==> src/rtl/fm_pkg.sv <==
// Shared constants and helpers for the frequency-meter display driver.
package fm_pkg;

    // Active-low segment patterns, bit order g f e d c b a
    localparam logic [6:0] SEG_0     = 7'h40;
    localparam logic [6:0] SEG_1     = 7'h79;
    localparam logic [6:0] SEG_2     = 7'h24;
    localparam logic [6:0] SEG_3     = 7'h30;
    localparam logic [6:0] SEG_4     = 7'h19;
    localparam logic [6:0] SEG_5     = 7'h12;
    localparam logic [6:0] SEG_6     = 7'h02;
    localparam logic [6:0] SEG_7     = 7'h78;
    localparam logic [6:0] SEG_8     = 7'h00;
    localparam logic [6:0] SEG_9     = 7'h10;
    localparam logic [6:0] SEG_E     = 7'h06;
    localparam logic [6:0] SEG_F     = 7'h0E;
    localparam logic [6:0] SEG_L     = 7'h47;
    localparam logic [6:0] SEG_O     = 7'h40;
    localparam logic [6:0] SEG_DASH  = 7'h3F;
    localparam logic [6:0] SEG_BLANK = 7'h7F;

    // Scan position: units, tens, hundreds
    typedef enum logic [1:0] {
        DIG_U = 2'd0,
        DIG_D = 2'd1,
        DIG_H = 2'd2
    } dig_idx_t;

    // Scan order U -> D -> H -> U
    function automatic dig_idx_t next_idx(input dig_idx_t idx);
        case (idx)
            DIG_U:   return DIG_D;
            DIG_D:   return DIG_H;
            default: return DIG_U;
        endcase
    endfunction

    // Active-low one-hot digit enable for a scan position
    function automatic logic [2:0] dig_enable(input dig_idx_t idx);
        case (idx)
            DIG_U:   return 3'b110;
            DIG_D:   return 3'b101;
            DIG_H:   return 3'b011;
            default: return 3'b111;
        endcase
    endfunction

    // Decimal glyph lookup; non-decimal nibbles map to 'E'
    function automatic logic [6:0] decimal_glyph(input logic [3:0] v);
        case (v)
            4'd0:    return SEG_0;
            4'd1:    return SEG_1;
            4'd2:    return SEG_2;
            4'd3:    return SEG_3;
            4'd4:    return SEG_4;
            4'd5:    return SEG_5;
            4'd6:    return SEG_6;
            4'd7:    return SEG_7;
            4'd8:    return SEG_8;
            4'd9:    return SEG_9;
            default: return SEG_E;
        endcase
    endfunction

endpackage

==> src/rtl/fm_display_seg7_enc.sv <==
// Combinational pattern selector for one digit slot of the display.
module seg7_enc
    import fm_pkg::*;
(
    input  logic [3:0] bcd,
    input  logic       blank,
    input  logic       ovf,
    input  logic       valid,
    input  dig_idx_t   idx,
    output logic [6:0] seg
);

    // Priority: no result, overflow text, bad nibble, leading-zero blank, glyph
    always_comb begin
        // NOTE: assign every output a default before any branch so no latch is inferred.
        seg = SEG_DASH;
        if (!valid) begin
            seg = SEG_DASH;
        end else if (ovf) begin
            case (idx)
                DIG_H:   seg = SEG_O;
                DIG_D:   seg = SEG_F;
                DIG_U:   seg = SEG_L;
                default: seg = SEG_DASH;
            endcase
        end else if (bcd > 4'd9) begin
            seg = SEG_E;
        end else if (blank) begin
            seg = SEG_BLANK;
        end else begin
            seg = decimal_glyph(bcd);
        end
    end

endmodule

==> src/rtl/fm_display.sv <==
// Multiplexed 3-digit 7-segment driver: captures meter results on the
// falling edge of DONE, scans digits, and times out stale readings.
module fm_display
    import fm_pkg::*;
#(
    parameter int SCAN_DIV     = 10,
    parameter int STALE_FRAMES = 255
) (
    input  logic       CLK,
    input  logic       nCLR,
    input  logic       DONE,
    input  logic [3:0] QH,
    input  logic [3:0] QD,
    input  logic [3:0] QU,
    input  logic       Q_OVF,
    input  logic       RANGE,
    output logic [6:0] SEG,
    output logic [2:0] DIG,
    output logic       X10,
    output logic       STALE
);

    localparam int PW = (SCAN_DIV > 1) ? $clog2(SCAN_DIV) : 1;
    localparam int FW = $clog2(STALE_FRAMES + 1);
    localparam logic [PW-1:0] PRE_MAX   = PW'(SCAN_DIV - 1);
    localparam logic [FW-1:0] STALE_LIM = FW'(STALE_FRAMES);

    logic          done_q;
    logic          capture;
    logic [3:0]    h_q, d_q, u_q;
    logic          ovf_q, range_q;
    logic          valid;
    logic [PW-1:0] pre_cnt;
    logic          tick;
    dig_idx_t      idx, idx_nxt;
    logic          frame_end;
    logic [FW-1:0] frame_cnt;
    logic [3:0]    sel_bcd;
    logic          sel_blank;
    logic [6:0]    seg_nxt;

    assign capture   = done_q & ~DONE;
    assign tick      = (pre_cnt == PRE_MAX);
    assign idx_nxt   = next_idx(idx);
    assign frame_end = tick && (idx == DIG_H);
    assign X10       = range_q & valid;

    // Delay DONE one cycle to find its falling edge
    always_ff @(posedge CLK or negedge nCLR) begin
        // NOTE: sequential state uses non-blocking assignments so every register sees pre-edge values.
        if (!nCLR) done_q <= 1'b0;
        else       done_q <= DONE;
    end

    // Latch the meter result on a DONE falling edge
    always_ff @(posedge CLK or negedge nCLR) begin
        if (!nCLR) begin
            h_q     <= '0;
            d_q     <= '0;
            u_q     <= '0;
            ovf_q   <= 1'b0;
            range_q <= 1'b0;
        end else if (capture) begin
            h_q     <= QH;
            d_q     <= QD;
            u_q     <= QU;
            ovf_q   <= Q_OVF;
            range_q <= RANGE;
        end
    end

    // Scan prescaler, one tick per digit slot
    always_ff @(posedge CLK or negedge nCLR) begin
        if (!nCLR)     pre_cnt <= '0;
        else if (tick) pre_cnt <= '0;
        else           pre_cnt <= pre_cnt + PW'(1);
    end

    // Digit index advances on each tick
    always_ff @(posedge CLK or negedge nCLR) begin
        if (!nCLR)     idx <= DIG_U;
        else if (tick) idx <= idx_nxt;
    end

    // Validity and stale timeout; a fresh capture always wins over the timeout
    always_ff @(posedge CLK or negedge nCLR) begin
        if (!nCLR) begin
            valid     <= 1'b0;
            STALE     <= 1'b0;
            frame_cnt <= '0;
        end else if (capture) begin
            valid     <= 1'b1;
            STALE     <= 1'b0;
            frame_cnt <= '0;
        end else if (frame_end && valid) begin
            if (frame_cnt != STALE_LIM) frame_cnt <= frame_cnt + FW'(1);
            if (frame_cnt == STALE_LIM - FW'(1)) begin
                valid <= 1'b0;
                STALE <= 1'b1;
            end
        end
    end

    // Select the nibble and blanking for the slot being loaded next
    always_comb begin
        sel_bcd   = u_q;
        sel_blank = 1'b0;
        case (idx_nxt)
            DIG_H: begin
                sel_bcd   = h_q;
                sel_blank = (h_q == 4'd0);
            end
            DIG_D: begin
                sel_bcd   = d_q;
                sel_blank = (h_q == 4'd0) && (d_q == 4'd0);
            end
            default: begin
                sel_bcd   = u_q;
                sel_blank = 1'b0;
            end
        endcase
    end

    seg7_enc u_enc (
        .bcd   (sel_bcd),
        .blank (sel_blank),
        .ovf   (ovf_q),
        .valid (valid),
        .idx   (idx_nxt),
        .seg   (seg_nxt)
    );

    // Output registers reload only on a tick and hold in between
    always_ff @(posedge CLK or negedge nCLR) begin
        if (!nCLR) begin
            SEG <= SEG_BLANK;
            DIG <= 3'b111;
        end else if (tick) begin
            SEG <= seg_nxt;
            DIG <= dig_enable(idx_nxt);
        end
    end

endmodule
==> config.mk <==
export PLATFORM = asap7
export DESIGN_NAME = fm_display
export DESIGN_NICKNAME = d
export VERILOG_FILES = /design/src/rtl/fm_pkg.sv /design/src/rtl/fm_display_seg7_enc.sv /design/src/rtl/fm_display.sv
export SDC_FILE = /design/constraint.sdc
export NUM_CORES = 1
export LEC_CHECK = 0
export ABC_AREA = 1
export BUFFER_PORTS_ARGS = -buffer_cell BUFx2_ASAP7_75t_R
export CORE_MARGIN = 2
export CORE_UTILIZATION = 55
export CORNER = TC
export CTS_BUF_LIST = BUFx4_ASAP7_75t_R
export DETAILED_ROUTE_END_ITERATION = 12
export PLACE_DENSITY = 0.76
export REMOVE_ABC_BUFFERS = 1
export SLEW_MARGIN = 10
export SYNTH_ARGS = -nofsm -noshare
export SYNTH_HDL_FRONTEND = slang
export SYNTH_SLANG_ARGS = --single-unit
==> constraint.sdc <==
# times in ps, capacitances in fF
create_clock -name CLK -period 540 [get_ports CLK]
set_input_delay 135 -clock CLK [delete_from_list [all_inputs] [get_ports CLK]]
set_output_delay 135 -clock CLK [all_outputs]
set_load 5 [all_outputs]
==> results of run 1 <==
cells by family after synthesis:
kind of cell | after synthesis | synth area share
buf+inv | 50 | 0.07277
xor+xnor | 3 | 0.01404
other cells | 1 | 0.001277
compound gates | 63 | 0.1936
flops | 41 | 0.4536
simple gates | 100 | 0.2647
flip-flops by register name (all words and copies together) (netlist names), 2 cells and up:
name / flops
frame_cnt: 8
SEG: 7
d_q: 4
h_q: 4
pre_cnt: 4
u_q: 4
DIG: 3
idx: 2
cell usage in the layout (no fill, tap or decap), types with 3 or more instances in the layout:
cell	instances
NOR2x1	49
DFFASRHQNx1	41
TIEHIx1	41
INVx1	41
BUFx2	28
AO21x1	26
OAI21x1	22
NAND2x1	21
AOI21x1	13
AND2x2	9
OR3x1	8
AND3x1	6
BUFx4	5
INVx2	4
XOR2x2	3
power by group through the flow:
stage               sequential (W)  clock [W]  combinational [W]
floorplan                0.0000844          0          0.0000407
global placement         0.0000853          0          0.0000508
detailed placement       0.0000853          0          0.0000511
CTS                      0.0000834  0.0000486          0.0000512
global route             0.0000839  0.0000513          0.0000537
finish                   0.0000833  0.0000479          0.0000508
area by class of cell:
type	instances	area, sq um	area share
multi-input cells	166	16.18	0.4048
tie cells	41	1.793	0.04486
clock buffers	5	0.5103	0.01276
repair buffers	29	2.129	0.05325
flip-flops and latches	41	15.54	0.3888
inverters	44	2.012	0.05033
well taps	56	1.633	0.04085
clock inverters	3	0.1750	0.004376
stage by stage:
step	std cells	util
floorplan	292	-
global placement	377	0.6638
detailed placement	377	0.6638
CTS	385	0.6754
global route	385	0.6754
finish	385	0.6754
final timing paths:
kind / endpoint / slack [ps] / cells past startpoint
worst min-delay path: pre_cnt[0]$_DFF_PN0_ / 58 / 0
worst max-delay path: frame_cnt[2]$_DFFE_PN0P_ / 216 / 8
max in group asynchronous: DIG[0]$_DFFE_PN1P_ / 343 / 1
worst max register to register: frame_cnt[2]$_DFFE_PN0P_ / 216 / 8
min in group asynchronous: STALE$_DFFE_PN0P_ / 105 / 1
worst min register to register: pre_cnt[0]$_DFF_PN0_ / 58 / 0
metal layers:
metal	routed length (um)	up-vias	track usage
M7	0	-	0
M6	0	0	0
M5	15	0	0.01535
M4	55	19	0.01982
M3	249	91	0.09259
M2	236	1206	0.1261
M1	-	907	-
==> run summary, run 1 <==
The die extent in x is around 12 um. The total net switching power is 0.00006784 W. The first-pass GRT wire length came out at between 900 and 1000 um.

The number of iterations in the first detailed-routing pass came out at 4. The initial standard-cell utilization of the core came out at 0.5788. The fraction of post-synthesis cell area in the top cell type by area came out at 0.4536. Data arrives at the worst endpoint at around 380 ps.

The number of max-slew violations in the final report is 0. The run finished with clean final reports. With fillers left out, the area of the finished cells amounts to 39.98 sq um. The number of rows created at floorplan came out at 28. After floorplanning, the core was sized to cover about 59 sq um. The min-delay analysis places its worst path in the category flip-flop to flip-flop. Among all cell types in the netlist, the one instantiated most often is NOR2x1.

Using the TritonRoute via totals, the vias-per-cell ratio works out to 5.774. The required time at the endpoint of the critical path is 592 ps. The cell internal power dissipation is approximately 0.00011 W. The total negative slack came out at 0 ps. The most frequent cell on the critical path is OAI21x1. The post-synth design cell area is around 34 sq um.

The count of maximum capacitance violations came out at 0. The slowest cell on the critical path is DFFASRHQNx1. The worst register-to-register path begins at pre_cnt[0]$_DFF_PN0_. After detailed routing, the number of remaining DRC violations is 0. The total chip power came out at approximately 0.00018 W. The proportion of power drawn by combinational gates came out at 0.279. For the pin with the worst max-slew slack, the measured transition is between 200 and 250 ps.

The switching share of power came out at 0.3728. The static leakage power came out at between 20 and 30 nW. For this run, the slowest stage of the critical path takes 78 ps. The worst setup path is launched from a flip-flop. The worst path meets setup with 216.0 ps of slack. The pin count of the biggest net entering global routing came out at between 40 and 50. The CTS tree is built.

The count of port buffers added during placement is 28. The endpoint class of the critical path is a flip-flop. The post-layout minimum cycle time came out at 324.0 ps.

The area enclosed by the die boundary came out at 141.4 sq um. The synthesis-stage register bit count is 41. The number of warnings reported in the yosys synthesis log came out at 1. The share of layout cells above drive strength 1 came out at 0.1702. The kind of cell with the highest combined delay along the critical path is simple AND/OR/NAND/NOR gates. The all-layer global routing usage came out at 0.05165. Summed over all nets, the half-perimeter wirelength after detailed placement is roughly 430 um. The clock input transition at the sequential cells of the worst setup and hold paths is 24 ps. Of all cell types, the one taking the most synthesized area is DFFASRHQNx1. The share of the clock period used by the worst path is 0.6001.

The TritonCTS buffer count is 5. The number of sinks driven by the clock tree is 41. The number of nets in the final layout is between 300 and 400. The number of design-rule violations left by the first detailed-router iteration is 97. Averaged over all synthesized cells, the footprint is 0.1328 sq um. The worst relative slew slack came out at 0.3696.

Post-CTS timing repair inserted 0 buffers for setup. The buffer and inverter count on the worst path came out at 3. The number of global-route vias before repair came out at about 2k. The height of the die is roughly 12 um. CTS placed an instance of BUFx4 at the clock tree root. The number of antenna cells inserted came out at 0.

The final hold violation count was 0. Of the total power, the clock network draws 0.263. Based on the critical path, the design can be clocked at up to 3.086 GHz. For this design the ratio of total power to cell area is 4552 nW/um^2. The later pin in the worst-skew pair is clocked with a latency of 57 ps. The count of instances resized after the clock tree is built came out at 0.

The critical path launch point is pre_cnt[0]$_DFF_PN0_. Clock skew on the completed layout was measured at ~4.3 ps. The commonest cells after synthesis are 49 x NOR2x1, 41 x DFFASRHQNx1, 41 x INVx1.

The wire length per cell came out at 1.447 um. Synthesis produced ~260 cells. The sequential fraction of design power is 0.458. The unique cell type count in the Yosys netlist is 26. The critical path is of the flip-flop to flip-flop type.

In this run the most critical hold path is launched from pre_cnt[0]$_DFF_PN0_. From synthesis to final layout, the design area changed by 16.68%. The standard cell area after detailed placement came out at 39.29 sq um. For this design the top-level I/O count stands at 29. After filler insertion, the fill cell instance count of the layout stands at ~340.

The share of the Yosys chip area taken by registers is 0.4536. At the placement stage, the worst setup path has a slack of between 200 and 250 ps. Ranked by total cell area, the synthesized netlist is headed by DFFASRHQNx1 45%, NOR2x1 13%, OAI21x1 7.5%, AO21x1 6.6%, NAND2x1 5.4%.

The H-tree depth is 2. The setup-violating endpoint count in the final report is 0. Across all hold checks on the routed design, the worst slack comes to around 58 ps. The fraction of registers with async set or reset after synthesis is 1.000. The cts-stage hold buffer count came out at 0. The maximum net fanout on the critical path is 13. For this run, the leading register cell type out of synthesis is DFFASRHQNx1. The remaining number of nets flagged by the antenna check after routing is 0. The peak supply drop is about 1.3 mV. The via count is around 2.2k. The placer congestion estimate is 0.5474.

After global routing the overflow that remains totals 0. Setup repair after global routing left no endpoint under its margin. The critical path goes through INVx1 -> AND4x2 -> INVx3 -> OR3x1 -> OAI21x1 -> INVx4 -> NAND2x1 -> OAI21x1. The final layout contains routed wiring with a total length of 557 um. The maximum number of buffers from clock root to sink came out at 2.
No activity file was read; power rests on OpenSTA's default activity.
==> run 2: changes to the inputs <==
--- a/config.mk
+++ b/config.mk
@@ -5,14 +5,14 @@
 export SDC_FILE = /design/constraint.sdc
 export NUM_CORES = 1
 export LEC_CHECK = 0
-export ABC_AREA = 1
+export ABC_AREA = 0
 export BUFFER_PORTS_ARGS = -buffer_cell BUFx2_ASAP7_75t_R
 export CORE_MARGIN = 2
-export CORE_UTILIZATION = 55
+export CORE_UTILIZATION = 54
 export CORNER = TC
 export CTS_BUF_LIST = BUFx4_ASAP7_75t_R
 export DETAILED_ROUTE_END_ITERATION = 12
-export PLACE_DENSITY = 0.76
+export PLACE_DENSITY = 0.78
 export REMOVE_ABC_BUFFERS = 1
 export SLEW_MARGIN = 10
 export SYNTH_ARGS = -nofsm -noshare
==> constraint.sdc (replaced) <==
# times in ps, capacitances in fF
create_clock -name CLK -period 290 [get_ports CLK]
set_input_delay 72.5 -clock CLK [delete_from_list [all_inputs] [get_ports CLK]]
set_output_delay 72.5 -clock CLK [all_outputs]
set_load 5 [all_outputs]
==> run 2 against run 1 <==
Critical endpoint is now frame_cnt[6]$_DFFE_PN0P_. Utilization rose by 3.3 points. Setup slack got worse by 220 ps. Highest routed layer unchanged. Final area fell by 3.0%. Cell count fell by 7.3%. Global-route usage fell by 0.33 points. Critical path type unchanged. Count of clock-buffer cells in the layout rose by 1. The flow now finishes with violations (negative setup slack). Area after synthesis fell by 8.7%.
==> run summary, run 2 <==
The die extent in x came to 11.61 um (-2.4%). Sorting the synthesized cells by area gives the leading types as DFFASRHQNx1 50%, AO21x1 5.9%, OA21x2 5.2%, NOR2x1 4.5%, NAND2x1 3.9%. The final HPWL from detailed placement is 410.3 um (-5.1%).

The worst reg-to-reg path cell count is 6 (-2). The register-to-register setup slack is -0.7 ps (-217 ps). The share of layout cells above drive strength 1 is 0.3498 (+0.1796). The largest registers in the layout are frame_cnt: 8 flops, SEG: 7 flops. The final hold violation count came out at 0 (unchanged). The total chip power is 0.0003353 W (+84%). The remaining number of nets flagged by the antenna check after routing is 0 (unchanged). TritonCTS built the clock tree.

The switching share of power came to 0.3327 (-0.04006). In the layout the commonest cells are 41 x DFFASRHQNx1, 41 x TIEHIx1, 28 x BUFx2. The kind of start point of the critical path is a flip-flop.

The initial standard-cell utilization of the core is 0.5715 (-0.007278). The TritonCTS buffer count came out at 5 (unchanged). The startpoint identified for the worst register-to-register timing path is pre_cnt[1]$_DFF_PN0_. The pin slew with the least headroom to its limit came out at 139.1 ps (-62.62 ps). The endpoint class of the critical path is a flip-flop. The final wirelength is 514 um (-7.7%). The critical path launch point is pre_cnt[1]$_DFF_PN0_.

The height of the die came out at 11.61 um (-2.4%). The primary flip-flop cell chosen by synthesis mapping is DFFASRHQNx1. The register with the most flip-flops in the final layout is frame_cnt. The arrival time at the worst endpoint came to 330 ps (-46 ps).

The wire length per cell is 1.440 um (-0.48%). The cts-stage hold buffer count is 0 (unchanged). By count the netlist is led by 41 x DFFASRHQNx1, 24 x INVx1, 21 x AO21x1. The worst path setup slack after routing came out at -0.6566 ps (-216.6 ps). The post-synth design cell area is 31.27 sq um (-8.7%). The number of design-rule violations left by the first detailed-router iteration is 50 (-48%). The share of the clock period used by the worst path is 1.002 (+0.4022). The average vias per placed instance came out at 6.014 (+4.2%).

The maximum number of buffers from clock root to sink is 2 (unchanged). The setup-violating endpoint count in the final report came to 1 (+1). The number of warnings reported in the yosys synthesis log is 1 (unchanged). The routed length on M4 was 51 um (-7.3%).

The M2 wire length came to 211 um (-11%). The fraction of post-synthesis cell area in the top cell type by area came out at 0.4970 (+0.04335). The cell internal power dissipation is 0.0002237 W (+96%).

Following the worst setup path forward leads to its endpoint at frame_cnt[6]$_DFFE_PN0P_. The total net switching power is 0.0001116 W (+64%). The peak supply drop came out at 2.861 mV (+130%). The wire length on M3 is 234 um (-6.0%).

The tree is rooted in a BUFx4. The average footprint of a synthesized cell is 0.1455 sq um (+9.5%). The flow ran to the end, but the final reports show violations.

The area growth from synthesis to layout is 23.96%. The detailed router used layers up to and including M5. The static leakage power came out at 29.63 nW (+9.7%).

The final core utilization came out at 0.7085 (+0.03313). The count of maximum capacitance violations came out at 0 (unchanged). The first-pass GRT wire length came out at 883 um (-8.7%). The maximum net fanout on the critical path came out at 5 (-8). The number of nets in the final layout is 319 (-7.5%). Setup repair after global routing could not meet its margin everywhere. The number of rows created at floorplan is 27 (-3.6%).

The layout filler cell count came out at 304 (-9.3%). The most numerous cell in the Yosys netlist is DFFASRHQNx1. The setup path with the least slack is of type flip-flop to flip-flop. The upper clock frequency limit came to 3.440 GHz (+11%). The DRC violation count after routing is 0 (unchanged). The sequential fraction of design power came out at 0.447 (-0.011). The post-layout minimum cycle time came out at 290.7 ps (-33.39 ps). The via count is 2147 (-3.4%).

The synthesized instance count was 215 (-17%). The library cell occupying the most area in the post-synthesis netlist is DFFASRHQNx1. The number of antenna cells inserted came out at 0 (unchanged). The clock input transition at the sequential cells of the worst setup and hold paths is 24 ps (about the same). The final standard cell area without fillers is 38.77 sq um (-3.0%). The relative contribution of the clock network to total power came out at 0.276 (+0.013). The sequential-to-total area share from yosys stat is 0.4970 (+0.04335).

The proportion of power drawn by combinational gates is 0.277 (-0.002). The residual overflow from global routing is 0 (unchanged). The count of port buffers added during placement is 28 (unchanged). The number of max-slew violations in the final report came out at 0 (unchanged). The all-layer global routing usage is 0.04832 (-0.003333).

The area of the core came out at 54.72 sq um (-7.6%). The pin count of the biggest net entering global routing came out at 26 (-38%). The number of sinks driven by the clock tree came out at 41 (unchanged). The number of global-route vias before repair was 1913 (-6.8%). The total negative slack is -0.6566 ps (-0.6566 ps). The standard cell area after detailed placement was 37.59 sq um (-4.3%).

The H-tree depth is 2 (unchanged). The unique cell type count in the Yosys netlist is 28 (+7.7%). The checks that failed: negative setup slack. The worst hold path belongs to the class input port to flip-flop. The worst relative slew slack came out at 0.5653 (+0.1957). The fraction of registers with async set or reset after synthesis came out at 1.000 (unchanged). The flip-flop count of the largest register after layout came out at 8 (unchanged).

The required time at the endpoint of the critical path is 329 ps (-263 ps). The area taken by flip-flops and latches is 15.54 sq um (unchanged). The area enclosed by the die boundary is 134.8 sq um (-4.7%). The placer congestion estimate is 0.5627 (+2.8%). The power density over the cells was 8648 nW/um^2 (+90%). The clock insertion delay at the later pin of the skew report is 56 ps (about the same). The endpoint identified for the worst register-to-register timing path is frame_cnt[6]$_DFFE_PN0P_. The synthesis-stage register bit count was 41 (unchanged). The combined area of the multi-input logic cells is 13.85 sq um (-14%). The number of top-level pins came to 29 (unchanged). The number of iterations in the first detailed-routing pass came out at 3 (-1).

The maximum clock skew at final layout is 3.783 ps (-0.4993 ps).
-- run 2: cell count changes in the layout (fill, tap and decap cells not counted), sizes merged, moves of 5 or more --
cell   previous run  this run
AOI21            13         6
OAI21            22         5
AO21             26        21
INV              47        26
OA21              1        16
NOR2             50        16
OA211             0         5
BUF              34        57
NAND2            21        14
-- run 2: how the worst min path moves through the flow --
stage / startpoint / endpoint / depth (start not counted)
after floorplan: nCLR / DIG[0]$_DFFE_PN1P_ / 0
after detailed placement: SEG[4]$_DFFE_PN1P_ / SEG[4]$_DFFE_PN1P_ / 1
after global routing: DONE / done_q$_DFF_PN0_ / 1
after CTS: DONE / done_q$_DFF_PN0_ / 1
after global placement: SEG[4]$_DFFE_PN1P_ / SEG[4]$_DFFE_PN1P_ / 1
final: DONE / done_q$_DFF_PN0_ / 1
-- run 2: through the flow --
stage | std cells | setup slack [ps] | hold WS [ps]
2_1_floorplan | 244 | -53.79 | 45.83
3_3_place_gp | 345 | -3.722 | 57.36
3_5_place_dp | 345 | -6.357 | 57.76
4_1_cts | 355 | -4.593 | 18.68
5_1_grt | 357 | -7.029 | 16.31
6_report | 357 | -0.6566 | 18.01
-- run 2: worst max-delay path, stage by stage (launching register included) --
cell         delay, ps
DFFASRHQNx1         62
INVx1               14
OR4x2               47
OR5x2               60
OR3x1               36
XOR2x2              36
AND2x4              18
-- run 2: cell families (layout without fill, tap and decap cells) --
logic type / count (synthesis) / after routing / share of synthesized area
xor+xnor: 5 / 5 / 0.02564
buf+inv: 35 / 83 / 0.06014
compound gates: 58 / 58 / 0.1977
other cells: 1 / 41 / 0.001399
fa+ha+maj: 1 / 1 / 0.004196
simple gates: 74 / 74 / 0.2140
flops: 41 / 41 / 0.4970
-- run 2: timing repair --
action,4_1_cts,5_1_grt
endpoints found under the hold margin,0,0
pin swaps,3,1
setup endpoints to repair,3,5
setup buffers,2,2
gates resized for setup,3,1
-- run 2: cell type report --
class	instances	area share
Clock buffer	6	0.01580
Clock inverter	2	0.003009
Inverter	24	0.02708
Multi-Input combinational cell	138	0.3573
Sequential cell	41	0.4009
Tap cell	54	0.04062
Tie cell	41	0.04626
Timing Repair Buffer	51	0.1091
-- run 2: power groups by stage --
stage	Combinational [W]	Clock [W]	Sequential, W
2_1_floorplan	0.0000686	0	0.000152
3_3_place_gp	0.0000901	0	0.000154
3_5_place_dp	0.0000908	0	0.000154
4_1_cts	0.0000912	0.0000927	0.000150
5_1_grt	0.0000975	0.0000977	0.000151
6_report	0.0000929	0.0000924	0.000150
-- run 2: routing by layer --
metal  vias up  global-route usage
M3          98             0.08862
M4          15             0.02524
M1         852                   -
M7           -                   0
M5           0             0.01417
M6           0                   0
M2        1182              0.1094
==> run 3: changes to the inputs <==
--- a/config.mk
+++ b/config.mk
@@ -13,6 +13,7 @@
 export CTS_BUF_LIST = BUFx4_ASAP7_75t_R
 export DETAILED_ROUTE_END_ITERATION = 12
 export PLACE_DENSITY = 0.78
+export RECOVER_POWER = 50
 export REMOVE_ABC_BUFFERS = 1
 export SLEW_MARGIN = 10
 export SYNTH_ARGS = -nofsm -noshare
==> run 3 against run 2 <==
The run still ends with negative setup slack unresolved. Maximum frequency barely moved. Clock power about the same. Power is essentially flat. Highest routed layer unchanged. Clock skew is the same. Critical path type unchanged. Largest cell class unchanged.
==> run summary, run 3 (same netlist as run 2, synthesis figures left out) <==
The wire length per cell is 1.440 um (unchanged). The number of antenna cells inserted is 0 (unchanged). CTS placed an instance of BUFx4 at the clock tree root. In this run the critical register-to-register path is launched from pre_cnt[1]$_DFF_PN0_. The number of sinks driven by the clock tree is 41 (unchanged). The critical path in this run is classified as flip-flop to flip-flop. The remaining number of nets flagged by the antenna check after routing was 0 (unchanged).

The tightest hold margin is 18.01 ps (unchanged). The final reports fail on negative setup slack. The run finished, with violations left. The placer congestion estimate is 0.5627 (unchanged). The maximum net fanout on the critical path is 5 (unchanged). In the final layout, the registers with the most flip-flops are frame_cnt: 8 flops, SEG: 7 flops. The final wirelength came to 514 um (unchanged).

The worst hold path belongs to the class input port to flip-flop. The post-layout minimum cycle time came out at 290.6 ps (-0.03733 ps). The layout-stage area growth over the synthesis result came to 23.87% (about the same). The final HPWL from detailed placement came to 410.3 um (unchanged). The number of design-rule violations left by the first detailed-router iteration is 50 (unchanged). The layout filler cell count came to 306 (+0.66%). The endpoint class of the critical path is a flip-flop.

The CTS tree is built. The critical path starts at pre_cnt[1]$_DFF_PN0_. Setup repair after global routing could not meet its margin everywhere. The instance count along the most critical hold path came out at 1 (unchanged). The residual overflow from global routing was 0 (unchanged).

The average vias per placed instance is 6.020 (about the same). The height of the die came out at 11.61 um (unchanged). The via count was 2149 (+0.093%). The flip-flop count of the largest register after layout came out at 8 (unchanged). The pre-CTS worst setup slack is -6.357 ps (unchanged).

The standard cell area after detailed placement came out at 37.59 sq um (unchanged). The worst reg-to-reg path cell count came out at 6 (unchanged). The clock input transition at the sequential cells of the worst setup and hold paths is 24 ps (about the same). The maximum clock skew at final layout was 3.783 ps (unchanged). The static leakage power is 29.53 nW (-0.34%). The startpoint identified for the worst hold timing path is DONE. The total negative slack was -0.6193 ps (+0.03733 ps). The cts-stage hold buffer count is 0 (unchanged). The share of the clock period used by the worst path came out at 1.002 (about the same). The final standard cell area without fillers was 38.74 sq um (about the same). The peak supply drop is 2.861 mV (about the same). The number of global-route vias before repair is 1913 (unchanged).

The power density over the cells came out at 8652 nW/um^2 (about the same). The maximum number of buffers from clock root to sink is 2 (unchanged). The number of max-slew violations in the final report is 0 (unchanged). The number of nets in the final layout came out at 319 (unchanged). The clock insertion delay at the later pin of the skew report came out at 56 ps (about the same). The count of maximum capacitance violations came out at 0 (unchanged).

The worst path setup slack after routing came to -0.6193 ps (+0.03733 ps). The wire length on M3 is 234 um (unchanged). The TritonCTS buffer count is 5 (unchanged). The number of iterations in the first detailed-routing pass is 3 (unchanged).

The pin count of the biggest net entering global routing is 26 (unchanged). The final hold violation count came out at 0 (unchanged). The setup-violating endpoint count in the final report is 1 (unchanged).

The count of port buffers added during placement came out at 28 (unchanged). The worst setup path is launched from a flip-flop. The M2 wire length came out at 211 um (unchanged).

The area of the core is 54.72 sq um (unchanged). The share of layout cells above drive strength 1 is 0.3498 (unchanged). frame_cnt holds more flip-flops than any other register. The upper clock frequency limit came out at 3.441 GHz (about the same). The required time at the endpoint of the critical path is 329 ps (about the same).

The number of rows created at floorplan is 27 (unchanged). The initial standard-cell utilization of the core came to 0.5715 (unchanged). The total chip power came out at 0.0003352 W (about the same).

The arrival time at the worst endpoint is 330 ps (about the same). The H-tree depth was 2 (unchanged). The die extent in x came out at 11.61 um (unchanged). Leaving out fill and tap cells, the most frequent cells in the layout are 41 x DFFASRHQNx1, 41 x TIEHIx1, 30 x BUFx2. The pin slew with the least headroom to its limit came out at 139.1 ps (unchanged).

The first-pass GRT wire length is 883 um (unchanged). The routed length on M4 is 50 um (-2.0%). The all-layer global routing usage is 0.04832 (unchanged).

The worst relative slew slack was 0.5653 (unchanged). The number of top-level pins came to 29 (unchanged). The area enclosed by the die boundary is 134.8 sq um (unchanged). The DRC violation count after routing is 0 (unchanged).
run 3: cell types whose count changed in the layout (fill, tap and decap cells not counted):
cell	change
BUFx2	+2
BUFx3	-2
run 3: layout make-up:
cell class,instances,area [sq um],area share
tap,54,1.575,0.04065
timing repair buffer,51,4.199,0.1084
multi-input combinational,138,13.85,0.3575
tie,41,1.793,0.04629
clock buffer,6,0.6124,0.01581
sequential,41,15.54,0.4012
clock inverter,2,0.1166,0.003011
inverter,24,1.050,0.02710
run 3: through the flow:
step,util,instances
after detailed placement,0.6869,345
after CTS,0.7042,355
after global routing,0.7080,357
final,0.7080,357
after global placement,0.6869,345
after floorplan,-,244
run 3: final timing paths:
check	end	slack [ps]
min in group asynchronous	u_q[2]$_DFFE_PN0P_	20
worst max register to register	frame_cnt[6]$_DFFE_PN0P_	-0.6
worst min register to register	SEG[4]$_DFFE_PN1P_	57
worst max-delay path	frame_cnt[6]$_DFFE_PN0P_	-0.6
worst min-delay path	done_q$_DFF_PN0_	18
max in group asynchronous	h_q[3]$_DFFE_PN0P_	166
run 3: worst max-delay path, cell delays in order (launching register included):
cell and delay, ps:
DFFASRHQNx1 62, INVx1 14, OR4x2 47, OR5x2 60, OR3x1 36, XOR2x2 36
AND2x4 18
run 3: power by group:
group,leakage [nW],internal [W],switching [W]
Clock,0.819,0.0000391,0.0000533
Sequential,6.95,0.000140,0.00000996
Combinational,21.8,0.0000445,0.0000483
Total,29.5,0.000224,0.000112
run 3: per-layer routing:
layer  vias to the layer above  track usage  part of all wire
M7                           -            0                 0
M6                           0            0                 0
M5                           0      0.01417             0.031
M4                          15      0.02524             0.097
M3                          96      0.08862              0.46
M2                        1186       0.1094              0.41
M1                         852            -                 -
run 3: repair_timing:
action                                  4_1_cts  5_1_grt
pin swaps                                     3        1
gates cloned                                  0        0
gates resized for setup                       3        1
setup buffers                                 2        2
endpoints found under the setup margin        3        5
